## src/rtl/stack_unit.sv

```systemverilog
// LIFO stack with registered top-of-stack output and occupancy flags.
// Define STACK_UNIT_ERR_EN to enable the sticky overflow/underflow err flag.
module stack_unit #(
   parameter int unsigned WIDTH = 32,
   parameter int unsigned DEPTH = 8
) (
   input  logic                       clock,
   input  logic                       reset,
   input  logic                       push,
   input  logic                       pop,
   input  logic [WIDTH-1:0]           din,
   output logic [WIDTH-1:0]           dout,
   output logic [$clog2(DEPTH+1)-1:0] count,
   output logic                       full,
   output logic                       empty,
   output logic                       err
);

   localparam int CW = $clog2(DEPTH + 1);
   localparam int AW = $clog2(DEPTH);

   logic [WIDTH-1:0] mem_q [DEPTH];
   logic [DEPTH-1:0] wr_en;
   logic [CW-1:0]    count_q, count_d, cnt_m1, cnt_m2;
   logic [WIDTH-1:0] dout_q, dout_d;
   logic             full_w, empty_w;

`ifdef STACK_UNIT_ERR_EN
   logic err_q, err_d;
`endif

   assign full_w  = (count_q == CW'(DEPTH));
   assign empty_w = (count_q == '0);
   assign cnt_m1  = count_q - CW'(1);
   assign cnt_m2  = count_q - CW'(2);

   always_comb begin
      wr_en   = '0;
      count_d = count_q;
      dout_d  = dout_q;
`ifdef STACK_UNIT_ERR_EN
      err_d   = err_q;
`endif
      if (push && (!pop || empty_w)) begin
         if (!full_w) begin
            wr_en[count_q[AW-1:0]] = 1'b1;
            count_d = count_q + CW'(1);
            dout_d  = din;
         end else begin
`ifdef STACK_UNIT_ERR_EN
            err_d = 1'b1;
`endif
         end
      end else if (push && pop) begin
         // Replace top in place; occupancy is unchanged.
         wr_en[cnt_m1[AW-1:0]] = 1'b1;
         dout_d = din;
      end else if (pop) begin
         if (!empty_w) begin
            count_d = cnt_m1;
            dout_d  = (count_q == CW'(1)) ? '0 : mem_q[cnt_m2[AW-1:0]];
         end else begin
`ifdef STACK_UNIT_ERR_EN
            err_d = 1'b1;
`endif
         end
      end
   end

   // Slot storage holds across reset; contents past count are don't-care.
   always_ff @(posedge clock) begin
      for (int i = 0; i < DEPTH; i++) begin
         if (wr_en[i]) mem_q[i] <= din;
      end
   end

   always_ff @(posedge clock or posedge reset) begin
      if (reset) begin
         count_q <= '0;
         dout_q  <= '0;
      end else begin
         count_q <= count_d;
         dout_q  <= dout_d;
      end
   end

`ifdef STACK_UNIT_ERR_EN
   always_ff @(posedge clock or posedge reset) begin
      if (reset) err_q <= 1'b0;
      else       err_q <= err_d;
   end
   assign err = err_q;
`else
   assign err = 1'b0;
`endif

   assign dout  = dout_q;
   assign count = count_q;
   assign full  = full_w;
   assign empty = empty_w;

endmodule

```

## config.mk

```make
export PLATFORM = asap7
export DESIGN_NAME = stack_unit
export DESIGN_NICKNAME = d
export VERILOG_FILES = /design/src/rtl/stack_unit.sv
export SDC_FILE = /design/constraint.sdc
export NUM_CORES = 1
export LEC_CHECK = 0
export BUFFER_PORTS_ARGS = -buffer_cell BUFx2_ASAP7_75t_R
export CORE_MARGIN = 1
export CORE_UTILIZATION = 55
export CORNER = TC
export CTS_CLUSTER_SIZE = 10
export DETAILED_ROUTE_END_ITERATION = 12
export GPL_TIMING_DRIVEN = 0
export PLACE_DENSITY = 0.78
export SLEW_MARGIN = 20
export SYNTH_ARGS = -nofsm -noshare
export SYNTH_HDL_FRONTEND = slang
export SYNTH_SLANG_ARGS = --single-unit
```

## constraint.sdc

```tcl
# times in ps, capacitances in fF
create_clock -name clock -period 310 [get_ports clock]
set_clock_uncertainty 20 [all_clocks]
set_input_delay 15.5 -clock clock [delete_from_list [all_inputs] [get_ports clock]]
set_output_delay 15.5 -clock clock [all_outputs]
set_load 5 [all_outputs]
```

Yosys cells after proc, flatten, opt, wreduce, memory -nomap -nowiden
Memories as Yosys holds them, arrays and structs flattened.
Index checks and enable logic that the tools add are counted.
{"block": "word_totals", "latch_bits": 0, "input_bits": 36, "mem_count": 1, "ff_bits": 36, "romBits": 0, "word_cells": 89, "mem_bits_rw": 256}
{"block": "op_classes", "bitwise": 0, "n_div": 0, "eq_ne": 6, "shifts": 0, "n_mul": 0, "n_addsub": 3, "n_reduce_logical": 18, "order_cmp": 4, "mux": 55}
{"name": "mem_q", "words": 8, "width": 32, "read_ports": 1, "rd_ports_with_merged_regs": 0, "wr": 1, "line_no": "22", "source": "logic [WIDTH-1:0] mem_q [DEPTH];"}
{"operator": "2-to-1 mux 32 bit", "count": 13}
{"operator": "OR reduction 32 bit", "count": 7}
{"operator": "2-to-1 mux 1 bit", "count": 25}
{"operator": "2-to-1 mux 8 bit", "count": 3}
{"operator": "2-to-1 mux 3 bit", "count": 7}
{"operator": "2-to-1 mux 4 bit", "count": 5}
{"operator": "< comparator 3 x 4 -> 1 bit, second input constant", "count": 2}
{"operator": "demux 1 bit (select 3 bit)", "count": 2}
{"operator": "greater-or-equal comparator 3 x 1 -> 1 bit, second input constant", "count": 2}
{"operator": "adder 4 x 1 -> 4 bit, second input constant", "count": 1}
{"operator": "equality test 4 x 1 -> 1 bit, second input constant", "count": 1}
{"operator": "equality test 4 bit, second input constant", "count": 1}
{"operator": "logical AND 1 bit", "count": 4}
{"operator": "zero test 4 bit", "count": 1}
{"operator": "!= test 2 bit, second input constant", "count": 2}
{"operator": "AND reduction 4 bit", "count": 1}
{"operator": "subtractor 4 x 1 -> 4 bit, second input constant", "count": 1}
{"operator": "!= test 3 x 1 -> 1 bit, second input constant", "count": 1}
{"operator": "AND reduction 3 bit", "count": 1}
{"operator": "nonzero test 3 bit", "count": 1}
{"operator": "subtractor 3 x 2 -> 3 bit, second input constant", "count": 1}
{"operator": "!= test 2 x 1 -> 1 bit, second input constant", "count": 1}
{"operator": "nonzero test 2 bit", "count": 1}
{"operator": "zero test 1 bit", "count": 1}
{"operator": "logical OR 1 bit", "count": 1}

Logic depth before layout (Yosys ltp)
Gate-level depths: netlist of the first run.
{"block": "logic_depth", "word_depth": 17, "ltp_mapped": 9, "depth_no_buf": 5}

Worst setup path after synthesis of the first run
OpenSTA, ideal clock, no wires.
{"block": "synth_timing", "path_type": "reg2reg", "startpoint": "reg count_q[1] (netlist: count[1])", "endpoint": "mem mem_q[3][13]", "setup_ps": 17.9, "t_arrival_ps": 270.2, "period_less_slack_ps": 308.1, "setup_slack_ps": 1.9, "t_required_ps": 272.1, "path_stages_with_launch": 9, "cell_sequence": "DFFASRHQNx1 BUFx6f OR2x2 OR3x1 AO21x1 BUFx6f BUFx12f NAND2x1 OA21x2"}
{"block": "synth_via", "elab_chain_len": 17, "word_cells_on_any_way": 61, "classes_between": "1 x add/sub; 4 x order compare; 1 x eq/ne; 43 x mux; 12 x reduce/logical"}
{"element": "from (decl)", "line_no": "24", "source": "logic [CW-1:0] count_q, count_d, cnt_m1, cnt_m2;"}
{"element": "from (signal assigned)", "line_no": "82", "source": "count_q <= count_d;"}
{"element": "subtractor 4 x 1 -> 4 bit", "line_no": "34", "source": "assign cnt_m1 = count_q - CW'(1);"}
{"element": "< comparator 3 x 4 -> 1 bit (implied by the code) / greater-or-equal comparator 3 x 1 -> 1 bit (equally long branches)", "line_no": "56", "source": "wr_en[cnt_m1[AW-1:0]] = 1'b1;"}
{"element": "logical AND 1 bit (implied by the code)", "line_no": "56"}
{"element": "2-to-1 mux 1 bit (implied by the code)", "line_no": "56"}
{"element": "demux 1 bit (select 3 bit)", "line_no": "56"}
{"element": "2-to-1 mux 8 bit", "line_no": "54", "source": "end else if (push && pop) begin"}
{"element": "2-to-1 mux 8 bit (*)", "line_no": "44", "source": "if (push && (!pop || empty_w)) begin"}
{"element": "2-to-1 mux 1 bit", "line_no": "73", "source": "if (wr_en[i]) mem_q[i] <= din;"}
{"element": "2-to-1 mux 1 bit (implied by the code)", "line_no": "73"}
{"element": "OR reduction 32 bit (no source line)"}
{"element": "2-to-1 mux 3 bit (no source line) / 2-to-1 mux 1 bit (equally long branches) (7 in series)"}
{"element": "to (decl)", "line_no": "22"}
Every way passes the cells marked *; elsewhere a longest branch is shown, timed or not.

Final worst setup path of the first run
{"block": "layout_timing", "startpoint": "reg count_q[1] (netlist: count[1])", "endpoint": "reg dout_q[31] (netlist: dout[31])"}
{"block": "layout_via", "elab_chain_len": 7, "word_cells_on_any_way": 16, "classes_between": "1 x add/sub; 4 x eq/ne; 5 x mux; 5 x reduce/logical; 1 x memory"}
{"element": "subtractor 3 x 2 -> 3 bit", "line_no": "35", "source": "assign cnt_m2 = count_q - CW'(2);"}
{"element": "memory (8 x 32 bit)"}
{"element": "2-to-1 mux 32 bit", "line_no": "61", "source": "dout_d = (count_q == CW'(1)) ? '0 : mem_q[cnt_m2[AW-1:0]];"}
{"element": "2-to-1 mux 32 bit", "line_no": "59", "source": "if (!empty_w) begin"}
{"element": "2-to-1 mux 32 bit", "line_no": "58", "source": "end else if (pop) begin"}
{"element": "2-to-1 mux 32 bit", "line_no": "54"}
{"element": "2-to-1 mux 32 bit", "line_no": "44"}
{"element": "to (signal assigned)", "line_no": "83", "source": "dout_q <= dout_d;"}
{"element": "to (decl)", "line_no": "25", "source": "logic [WIDTH-1:0] dout_q, dout_d;"}
Several ways; a longest one is shown, not always the timed one. The select of a mux whose other input is x is not followed.
A chain may end at the register's enable or synchronous reset.

==> out/summary.txt, run 1 <==
Outcome: complete, but fails checks
Violated checks: negative setup slack
Row count: 70
CTS root buffer: BUFx4
Reg-to-reg endpoint: dout[31]
P_leak: 211 nW
Final Max Slew Viols: 0
Critical path depth: 7
Vias post-DR: 15884
Pre-Repair DR Iteration Count: 4
Starting Density: 56.1%
Fmax: 2980 MHz
Worst slew margin: 66.3%
Crit share post-route: 108%
H-Tree Depth: 2
Crit-path cells: BUFx3 -> XNOR2x1 -> BUFx6f -> OA211x2 -> OR3x1 -> AO32x1 -> OA21x2
Clock sinks: 292
Area share of fa/ha/maj cells after synthesis: 0%
First-pass GRT wire length: 8020 µm
Most instantiated cells after synthesis: 256 x DFFHQNx1, 256 x NAND2x1, 169 x OA21x2
RSZ-0062 raised after global routing: true
Ranking of synthesized cells by area: DFFHQNx1 37%, NAND2x1 11%, OA21x2 8.5%, DFFASRHQNx1 6.7%, OA211x2 6.7%
Synth cell types: 31
Number of max-cap violations: 0
Final setup margin: -25.8 ps
XOR/XNOR Fraction of Synth Area: 0.323%
Hold WS: 1.34 ps
Main synth FF type: DFFHQNx1
Simple-Gate Fraction of Synth Area: 19.7%
R2R setup slack: -26 ps
Crit path DAT: 405 ps
DR DRC count: 0
CP max FO: 10
Slew @ Worst Pin: 108 ps
Largest net degree at the start of global routing: 21
CP bufs+invs: 2
Ys Warns: 1
WL final: 5630 µm
Die ar.: 450 µm²
Clk slew on worst S/H paths: 16 ps
Syn avg cell area: 0.131 µm²
Final setup viols: 178
Reg2reg start: count[1]
Path depth of the worst reg2reg path: 7
Core footprint: 362 µm²
Die width: 21.2 µm
Slowest cell on the critical path: DFFASRHQNx1
Max stage delay on crit path: 74 ps
Num CTS Buffers: 36
Synth top area share: 36.7%
Seq/Total Area, Yosys: 43.5%
FFs w/ async S/R, synth: 12.3%
Hold Path Cell Cnt: 6
Post-Syn Area: 203 µm²
IO Pins: 75
Post-DRT Antenna Nets: 0
Die Span Y: 21.2 µm
Fin nets: 1891
Initial DRC Count: 378
Proportion of layout cells with a drive suffix above 1: 40.4%
Vias in the first global route: 13904
WS Path Type: flop to flop
Worst vdd rail ir drop: 9.43 mV
WL/cell: 2.79 µm
Detail Placement HPWL: 3520 µm
Hold path start: din[27]
Skew-Pair Late Insertion Delay: 100 ps
Worst EP required: 379 ps
Vias per Instance: 7.88
Dpl cell area: 212 µm²
GRT Util Overall: 14.4%
Synth Register Bits: 292
Cell accounting for the most synthesized area: DFFHQNx1
Hold Violations, Final: 0
Sink of the worst hold path: mem_q[2][27]
Area Growth Syn to Fin: 18.6%
GPL Wtd Cong: 0.617
# diodes: 0
Final instance area: 241 µm²
Number of port buffers: 39
Final min period: 336 ps
Largest family of logic cells by synthesized area: compound AO/OA/AOI/OAI gates
Cell Pwr Density: 28400 nW/µm²
Post-synthesis compound-gate area fraction: 26.1%
Total grt overflow: 0
Top cell family by delay on the critical path: compound AO/OA/AOI/OAI gates
Setup crit start kind: flop
Worst Setup End Kind: flop
Synth Instances: 1556
CTS tree: built
Hold Path Class: input port to flop
Clock Path Buffers: 3
==> flip-flops by register name, summed over array words and instances, names as in the netlist <==
name	flops
dout	32
count	4
mem_q	256
==> final cells by class <==
type	count	area (µm²)
Fill cell	1834	121
Multi-Input combinational cell	965	94.0
Sequential cell	292	88.3
Buffer	159	20.7
Timing Repair Buffer	226	17.9
Clock buffer	59	8.31
Inverter	138	6.11
Tap cell	140	4.08
Tie cell	37	1.62
==> worst max-delay path by stage <==
stage                        start           end  slack (ps)
after floorplan           count[1]  mem_q[3][13]           2
after global placement    count[1]       dout[7]         -31
after detailed placement  count[1]      dout[16]         -33
after CTS                 count[1]      dout[31]         -20
after global routing      count[1]          full         -25
final                     count[1]      dout[31]         -26
==> per-stage QoR <==
| step | instances | total power, mW | TNS [ps] | setup WS, ps | util [%] |
|---|---|---|---|---|---|
| floorplan | 1591 | 5.11 | 0 | 1.88 | - |
| global placement | 1770 | 5.59 | -2999 | -31.2 | 58.4 |
| detailed placement | 1771 | 5.62 | -3309 | -32.5 | 58.5 |
| CTS | 1988 | 6.67 | -301 | -19.8 | 65.2 |
| global route | 2016 | 7.01 | -1660 | -25.2 | 66.5 |
| finish | 2016 | 6.85 | -1056 | -25.8 | 66.5 |
==> report_power, final <==
group / switching (mW) / internal, mW
combinational: 1.61 / 1.82
clock: 0.395 / 0.490
sequential: 0.420 / 2.12
==> cell families after synthesis <==
logic type	Yosys count
buffers and inverters	297
and+or+nand+nor	457
other	2
AOI/OAI and AO/OA	504
xor gates and xnor gates	4
DFF	292
==> worst reg2reg max path, stage delays in order, from the launching register on <==
cell and delay (ps):
DFFASRHQNx1 74, BUFx3 33, XNOR2x1 31, BUFx6f 31
OA211x2 39, OR3x1 32, AO32x1 39, OA21x2 29
==> layout by cell type (no fill, tap or decap), types with 23 or more instances in the layout <==
master,count
BUFx8,33
DFFASRHQNx1,36
BUFx6f,47
BUFx12f,29
NOR2x1,125
BUFx2,255
OA211x2,116
TIEHIx1,36
BUFx4f,23
BUFx3,51
AO32x1,31
AO21x1,134
INVx1,135
OR3x1,54
DFFHQNx1,256
OAI21x1,32
NAND2x1,254
OA21x2,169
==> what timing repair did <==
item	4_1_cts	5_1_grt
endpoints found under the setup margin	229	252
endpoints found under the hold margin	328	9
cloned	0	12
resized for setup	127	63
hold buffers	148	5
pin swaps	3	9
setup buffers	10	11
==> metal layers <==
metal | share of wire, % | vias up | wire [µm] | track usage, %
M7 | 0 | - | 0 | 0
M6 | 0.018 | 0 | 1 | 0
M5 | 3.1 | 6 | 175 | 2.99
M4 | 17 | 185 | 931 | 5.01
M3 | 48 | 1417 | 2710 | 29.0
M2 | 32 | 8548 | 1810 | 33.3
M1 | - | 5728 | - | -
No activity file was read; power rests on OpenSTA's default activity.
==> run 2, diff against run 1 <==
==> config.mk (replaced) <==
export PLATFORM = asap7
export DESIGN_NAME = stack_unit
export DESIGN_NICKNAME = d
export VERILOG_FILES = /design/src/rtl/stack_unit.sv
export SDC_FILE = /design/constraint.sdc
export NUM_CORES = 1
export LEC_CHECK = 0
export CORE_MARGIN = 1
export CORE_UTILIZATION = 35
export CORNER = TC
export CTS_CLUSTER_SIZE = 10
export DETAILED_ROUTE_END_ITERATION = 12
export DONT_BUFFER_PORTS = 1
export GPL_TIMING_DRIVEN = 0
export SLEW_MARGIN = 20
export SYNTH_ARGS = -nofsm -noshare
export SYNTH_HDL_FRONTEND = slang
export SYNTH_SLANG_ARGS = --single-unit
==> out/summary.txt, run 2 (synthesized netlist as in run 1, its figures left out) <==
DR DRC count: 0 (unchanged)
Fin nets: 1836 (was 1891)
Area Growth Syn to Fin: 20.6% (was 18.6%)
Gate power share: 47.0% (was 50.0%)
Total grt overflow: 0 (unchanged)
Outcome: complete, but fails checks (unchanged)
Fin util: 42.9% (was 66.5%)
Largest register FFs: 256 (unchanged)
Final min period: 326 ps (was 336 ps)
M3 wire length: 2770 µm (was 2710 µm)
WL M4: 722 µm (was 931 µm)
Max stage delay on crit path: 57 ps (was 74 ps)
Worst vdd rail ir drop: 8.02 mV (was 9.43 mV)
Clk slew on worst S/H paths: 12 ps (was 16 ps)
Slowest cell on the critical path: DFFASRHQNx1 (unchanged)
Clock sinks: 292 (unchanged)
Hold Path Class: input port to flop (unchanged)
Worst slew margin: 71.7% (was 66.3%)
Seq pwr share: 35.5% (was 37.1%)
Vias post-DR: 15784 (was 15884)
Slew @ Worst Pin: 90.5 ps (was 108 ps)
WS Path Type: flop to flop (unchanged)
Total Power: 7.21 mW (was 6.85 mW)
CTS tree: built (unchanged)
Die width: 26.1 µm (was 21.2 µm)
Clock share of power: 17.5% (was 12.9%)
H-Tree Depth: 2 (unchanged)
P_int: 4.67 mW (was 4.43 mW)
Dpl cell area: 210 µm² (was 212 µm²)
Pre-Repair DR Iteration Count: 4 (unchanged)
Final instance area: 245 µm² (was 241 µm²)
Crit-path cells: BUFx6f -> BUFx4f -> BUFx6f -> NAND2x1 -> OA211x2 -> OR3x1 -> AO32x1 -> OA21x2 (was BUFx3 -> XNOR2x1 -> BUFx6f -> OA211x2 -> OR3x1 -> AO32x1 -> OA21x2)
Row count: 88 (was 70)
Setup crit start kind: flop (unchanged)
Detail Placement HPWL: 3850 µm (was 3520 µm)
# diodes: 0 (unchanged)
Number of max-cap violations: 0 (unchanged)
Post-DRT Antenna Nets: 0 (unchanged)
Worst EP required: 371 ps (was 379 ps)
Die ar.: 681 µm² (was 450 µm²)
GRT Util Overall: 10.5% (was 14.4%)
IO Pins: 75 (unchanged)
Vias in the first global route: 13532 (was 13904)
Number of port buffers: 0 (was 39)
Crit share post-route: 105% (was 108%)
Starting Density: 35.6% (was 56.1%)
Hold Violations, Final: 0 (unchanged)
CTS root buffer: BUFx8 (was BUFx4)
Cell Pwr Density: 29400 nW/µm² (was 28400 nW/µm²)
CP max FO: 10 (unchanged)
Largest Register: mem_q (unchanged)
WL final: 6070 µm (was 5630 µm)
P_leak: 220 nW (was 211 nW)
Die Span Y: 26.1 µm (was 21.2 µm)
Num CTS Buffers: 35 (was 36)
Wl on M2: 2430 µm (was 1810 µm)
Most frequent cells in the layout: 256 x DFFHQNx1, 231 x NAND2x1, 192 x BUFx2 (was 256 x DFFHQNx1, 255 x BUFx2, 254 x NAND2x1)
Fmax: 3070 MHz (was 2980 MHz)
Cell mode on critical path: BUFx6f
Hold WS: 6.18 ps (was 1.34 ps)
Number of fill cells: 2846 (was 1834)
Clock Path Buffers: 3 (unchanged)
Largest net degree at the start of global routing: 21 (unchanged)
GPL Wtd Cong: 0.581 (was 0.617)
Sw Pwr: 2.54 mW (was 2.42 mW)
Proportion of layout cells with a drive suffix above 1: 39.7% (was 40.4%)
Core footprint: 571 µm² (was 362 µm²)
Setup_tns: -1496 ps (was -1056 ps)
Commonest non-fill, non-tap cell in the layout: DFFHQNx1 (unchanged)
Final Max Slew Viols: 0 (unchanged)
WL/cell: 3.05 µm (was 2.79 µm)
First-pass GRT wire length: 8550 µm (was 8020 µm)
RSZ-0062 raised after global routing: true (unchanged)
Initial DRC Count: 397 (was 378)
Switching Share: 35.2% (was 35.3%)
Skew-Pair Late Insertion Delay: 95 ps (was 100 ps)
Final setup viols: 168 (was 178)
Final setup margin: -15.7 ps (was -25.8 ps)
Violated checks: negative setup slack (unchanged)
Crit path DAT: 386 ps (was 405 ps)
Worst Setup End Kind: flop (unchanged)
Vias per Instance: 7.94 (was 7.88)
==> run 2: cell types whose count changed in the layout (fill, tap and decap cells not counted), moves of 7 or more <==
cell,change
NAND2x1,-23
BUFx8,-28
BUFx16f,+30
BUFx2,-63
BUFx3,-7
NAND2x2,+23
BUFx12f,+7
==> run 2: metal layers <==
layer	track usage (%)	up-vias
M6	0	0
M4	3.23	146
M3	20.3	1120
M2	25.7	8904
M5	1.92	4
M7	0	-
M1	-	5610
==> run 2: worst max-delay path: cells and delay by family, from the launching register on <==
family                 cells  cell delay [ps]
AO/OA/AOI/OAI              3              102
buffers and inverters      3               86
flip-flops                 1               57
AND/OR/NAND/NOR            2               40
==> run 2: path summary, 6_finish.rpt <==
check	from	endpoint	slack (ps)	cells past startpoint
worst max register to register	count[1]	dout[1]	-16	8
worst min-delay path	push	mem_q[5][31]	6	7
worst max-delay path	count[1]	dout[1]	-16	8
worst min register to register	mem_q[6][22]	mem_q[6][22]	35	1
min in group asynchronous	reset	dout[17]	11	8
max in group asynchronous	reset	count[3]	204	8
==> run 2: layout make-up <==
class / instances / area (µm²) / area share (%)
multi-input combinational: 965 / 95.4 / 38.9
sequential: 292 / 88.3 / 36.0
buffer: 158 / 21.6 / 8.81
timing repair buffer: 173 / 14.3 / 5.82
clock buffer: 45 / 11.2 / 4.58
inverter: 138 / 6.15 / 2.51
tap: 176 / 5.13 / 2.09
tie: 37 / 1.62 / 0.660
clock inverter: 4 / 1.40 / 0.571
==> run 2: power groups by stage <==
stage	Combinational (mW)	Sequential, mW	Clock (mW)
5_1_grt	3.49	2.59	1.30
2_1_floorplan	2.57	2.53	0
3_3_place_gp	3.00	2.57	0
6_report	3.38	2.56	1.26
3_5_place_dp	3.01	2.57	0
4_1_cts	3.27	2.55	1.26
==> run 2: through the flow <==
step           setup WS, ps  instances
2_1_floorplan          1.88       1591
3_5_place_dp          -43.9       1768
3_3_place_gp          -44.8       1767
6_report              -15.7       1988
4_1_cts               -9.36       1973
5_1_grt               -17.7       1988
==> run 2: timing repair <==
item / in CTS / in global routing
hold buffers: 139 / 0
setup buffers: 12 / 9
setup endpoints to repair: 274 / 263
hold endpoints to repair: 328 / 0
pin swaps: 8 / 7
cloned: 6 / 6
resized for setup: 168 / 75
==> run 3, diff against run 2 <==
--- a/config.mk
+++ b/config.mk
@@ -12,7 +12,6 @@
 export DETAILED_ROUTE_END_ITERATION = 12
 export DONT_BUFFER_PORTS = 1
 export GPL_TIMING_DRIVEN = 0
-export SLEW_MARGIN = 20
 export SYNTH_ARGS = -nofsm -noshare
 export SYNTH_HDL_FRONTEND = slang
 export SYNTH_SLANG_ARGS = --single-unit
==> constraint.sdc (replaced) <==
# times in ps, capacitances in fF
create_clock -name clock -period 360 [get_ports clock]
set_clock_uncertainty 20 [all_clocks]
set_input_delay 18 -clock clock [delete_from_list [all_inputs] [get_ports clock]]
set_output_delay 18 -clock clock [all_outputs]
set_load 5 [all_outputs]
==> out/summary.txt, run 3 (synthesized netlist as in run 1, its figures left out) <==
GPL Wtd Cong: 0.581 (unchanged)
Hold Path Cell Cnt: 6 (was 7)
IO Pins: 75 (unchanged)
Fin util: 41.2% (was 42.9%)
Number of max-cap violations: 0 (unchanged)
Die width: 26.1 µm (unchanged)
Final min period: 357 ps (was 326 ps)
Final instance area: 235 µm² (was 245 µm²)
Commonest non-fill, non-tap cell in the layout: BUFx2 (was DFFHQNx1)
Largest register FFs: 256 (unchanged)
Hold WS: 9.41 ps (was 6.18 ps)
Cell Pwr Density: 25500 nW/µm² (was 29400 nW/µm²)
H-Tree Depth: 2 (unchanged)
Outcome: complete, no violations (was complete, but fails checks)
DR DRC count: 0 (unchanged)
Pre-Repair DR Iteration Count: 4 (unchanged)
Total Power: 6.01 mW (was 7.21 mW)
Proportion of layout cells with a drive suffix above 1: 38.1% (was 39.7%)
Row count: 88 (unchanged)
GRT Util Overall: 10.4% (was 10.5%)
Pre-CTS WS: 6.13 ps (was -43.9 ps)
Die Span Y: 26.1 µm (unchanged)
Core footprint: 571 µm² (unchanged)
Worst vdd rail ir drop: 6.31 mV (was 8.02 mV)
Clk slew on worst S/H paths: 12 ps (about the same)
Switching Share: 35.5% (was 35.2%)
Number of fill cells: 2916 (was 2846)
Fmax: 2800 MHz (was 3070 MHz)
Worst EP required: 420 ps (was 371 ps)
P_int: 3.87 mW (was 4.67 mW)
Vias per Instance: 7.84 (was 7.94)
Final Max Slew Viols: 0 (unchanged)
Dpl cell area: 210 µm² (unchanged)
Multi-input logic area: 93.8 µm² (was 95.4 µm²)
Sw Pwr: 2.13 mW (was 2.54 mW)
Final setup viols: 0 (was 168)
Starting Density: 35.6% (unchanged)
Number of port buffers: 0 (unchanged)
CTS tree: built (unchanged)
First-pass GRT wire length: 8490 µm (was 8550 µm)
Skew-Pair Late Insertion Delay: 94 ps (was 95 ps)
Post-DRT Antenna Nets: 0 (unchanged)
Gate power share: 45.4% (was 47.0%)
CP max FO: 19 (was 10)
DP Cell Count: 1768 (unchanged)
Crit-path cells: BUFx6f -> BUFx6f -> BUFx3 -> OA211x2 -> OR3x1 -> AO32x1 -> OA21x2 (was BUFx6f -> BUFx4f -> BUFx6f -> NAND2x1 -> OA211x2 -> OR3x1 -> AO32x1 -> OA21x2)
Vias in the first global route: 13667 (was 13532)
Crit share post-route: 99.3% (was 105%)
RSZ-0062 raised after global routing: false (was true)
Num CTS Buffers: 35 (unchanged)
Crit path DAT: 417 ps (was 386 ps)
Clock share of power: 18.1% (was 17.5%)
Setup_tns: 0 ps (was -1496 ps)
CTS root buffer: BUFx8 (unchanged)
# diodes: 0 (unchanged)
Hold Violations, Final: 0 (unchanged)
Worst slew margin: 71.4% (was 71.7%)
Largest Register: mem_q (unchanged)
P_leak: 197 nW (was 220 nW)
Clock sinks: 292 (unchanged)
Largest net degree at the start of global routing: 21 (unchanged)
Total grt overflow: 0 (unchanged)
Hold Path Class: input port to flop (unchanged)
Most frequent cells in the layout: 259 x BUFx2, 256 x DFFHQNx1, 255 x NAND2x1 (was 256 x DFFHQNx1, 231 x NAND2x1, 192 x BUFx2)
Die ar.: 681 µm² (unchanged)
Detail Placement HPWL: 3850 µm (unchanged)
Worst Setup End Kind: flop (unchanged)
Slew @ Worst Pin: 91.7 ps (was 90.5 ps)
Max stage delay on crit path: 79 ps (was 57 ps)
Final setup margin: 2.57 ps (was -15.7 ps)
Clock Path Buffers: 3 (unchanged)
Vias post-DR: 15590 (was 15784)
Final Non-Filler Cells: 1989 (was 1988)
Cell mode on critical path: BUFx6f (unchanged)
Fin nets: 1837 (was 1836)
Slowest cell on the critical path: DFFASRHQNx1 (unchanged)
WS Path Type: flop to flop (unchanged)
Area Growth Syn to Fin: 15.9% (was 20.6%)
WL final: 5940 µm (was 6070 µm)
WL/cell: 2.99 µm (was 3.05 µm)
Seq pwr share: 36.5% (was 35.5%)
Path depth of the worst reg2reg path: 7 (was 8)
FF+latch area: 88.3 µm² (unchanged)
Initial DRC Count: 389 (was 397)
Setup crit start kind: flop (unchanged)
[run 3: cell types whose count changed in the layout (fill, tap and decap cells not counted), moves of 2 or more]
cell     before  now
AO21x1      132  135
AO21x2        3    0
BUFx12f      36    7
BUFx2       192  259
BUFx3        44   51
BUFx4f       25    7
BUFx5         2    0
BUFx6f       42   18
INVx1       133  136
INVx2         4    1
NAND2x1     231  255
NAND2x2      25    1
[run 3: worst paths after layout]
kind / slack (ps) / startpoint / end
setup / recovery: 3 / count[1] / dout[0]
hold / removal: 9 / din[5] / mem_q[0][5]
setup reg to reg: 3 / count[1] / dout[0]
hold reg to reg: 35 / mem_q[6][22] / mem_q[6][22]
max in group asynchronous: 251 / reset / count[2]
min in group asynchronous: 14 / reset / dout[17]
[run 3: cell type report]
| type | count | share of cell area (%) |
|---|---|---|
| plain buffers | 158 | 6.37 |
| repair buffers | 174 | 5.48 |
| flip-flops and latches | 292 | 37.5 |
| clock inverters | 4 | 0.594 |
| well taps | 176 | 2.18 |
| inverters | 138 | 2.58 |
| tie cells | 37 | 0.687 |
| multi-input cells | 965 | 39.8 |
| clock buffers | 45 | 4.77 |
[run 3: repair_timing]
action | in CTS | in global routing
endpoints found under the setup margin | 5 | 6
gates resized for setup | 2 | 5
hold buffers | 171 | 0
endpoints found under the hold margin | 328 | 0
pin swaps | 0 | 0
setup buffers | 0 | 2
[run 3: critical path, delay by kind of cell, from the launching register on]
kind            cells  cell delay, ps
flops               1              79
buf+inv             3             104
compound gates      3             106
simple gates        1              28
[run 3: power by group through the flow]
stage,clock [mW],sequential (mW),combinational [mW]
after detailed placement,0,2.22,2.59
after global placement,0,2.21,2.58
final,1.09,2.19,2.73
after global routing,1.12,2.22,2.82
after CTS,1.09,2.19,2.70
after floorplan,0,2.18,2.22
[run 3: layer usage]
| layer | wire length, µm | GRT usage, % |
|---|---|---|
| M2 | 2380 | 25.6 |
| M3 | 2700 | 19.9 |
| M4 | 687 | 3.05 |
| M5 | 152 | 2.04 |
| M6 | 11 | 0.165 |
| M7 | 7 | 0.0906 |
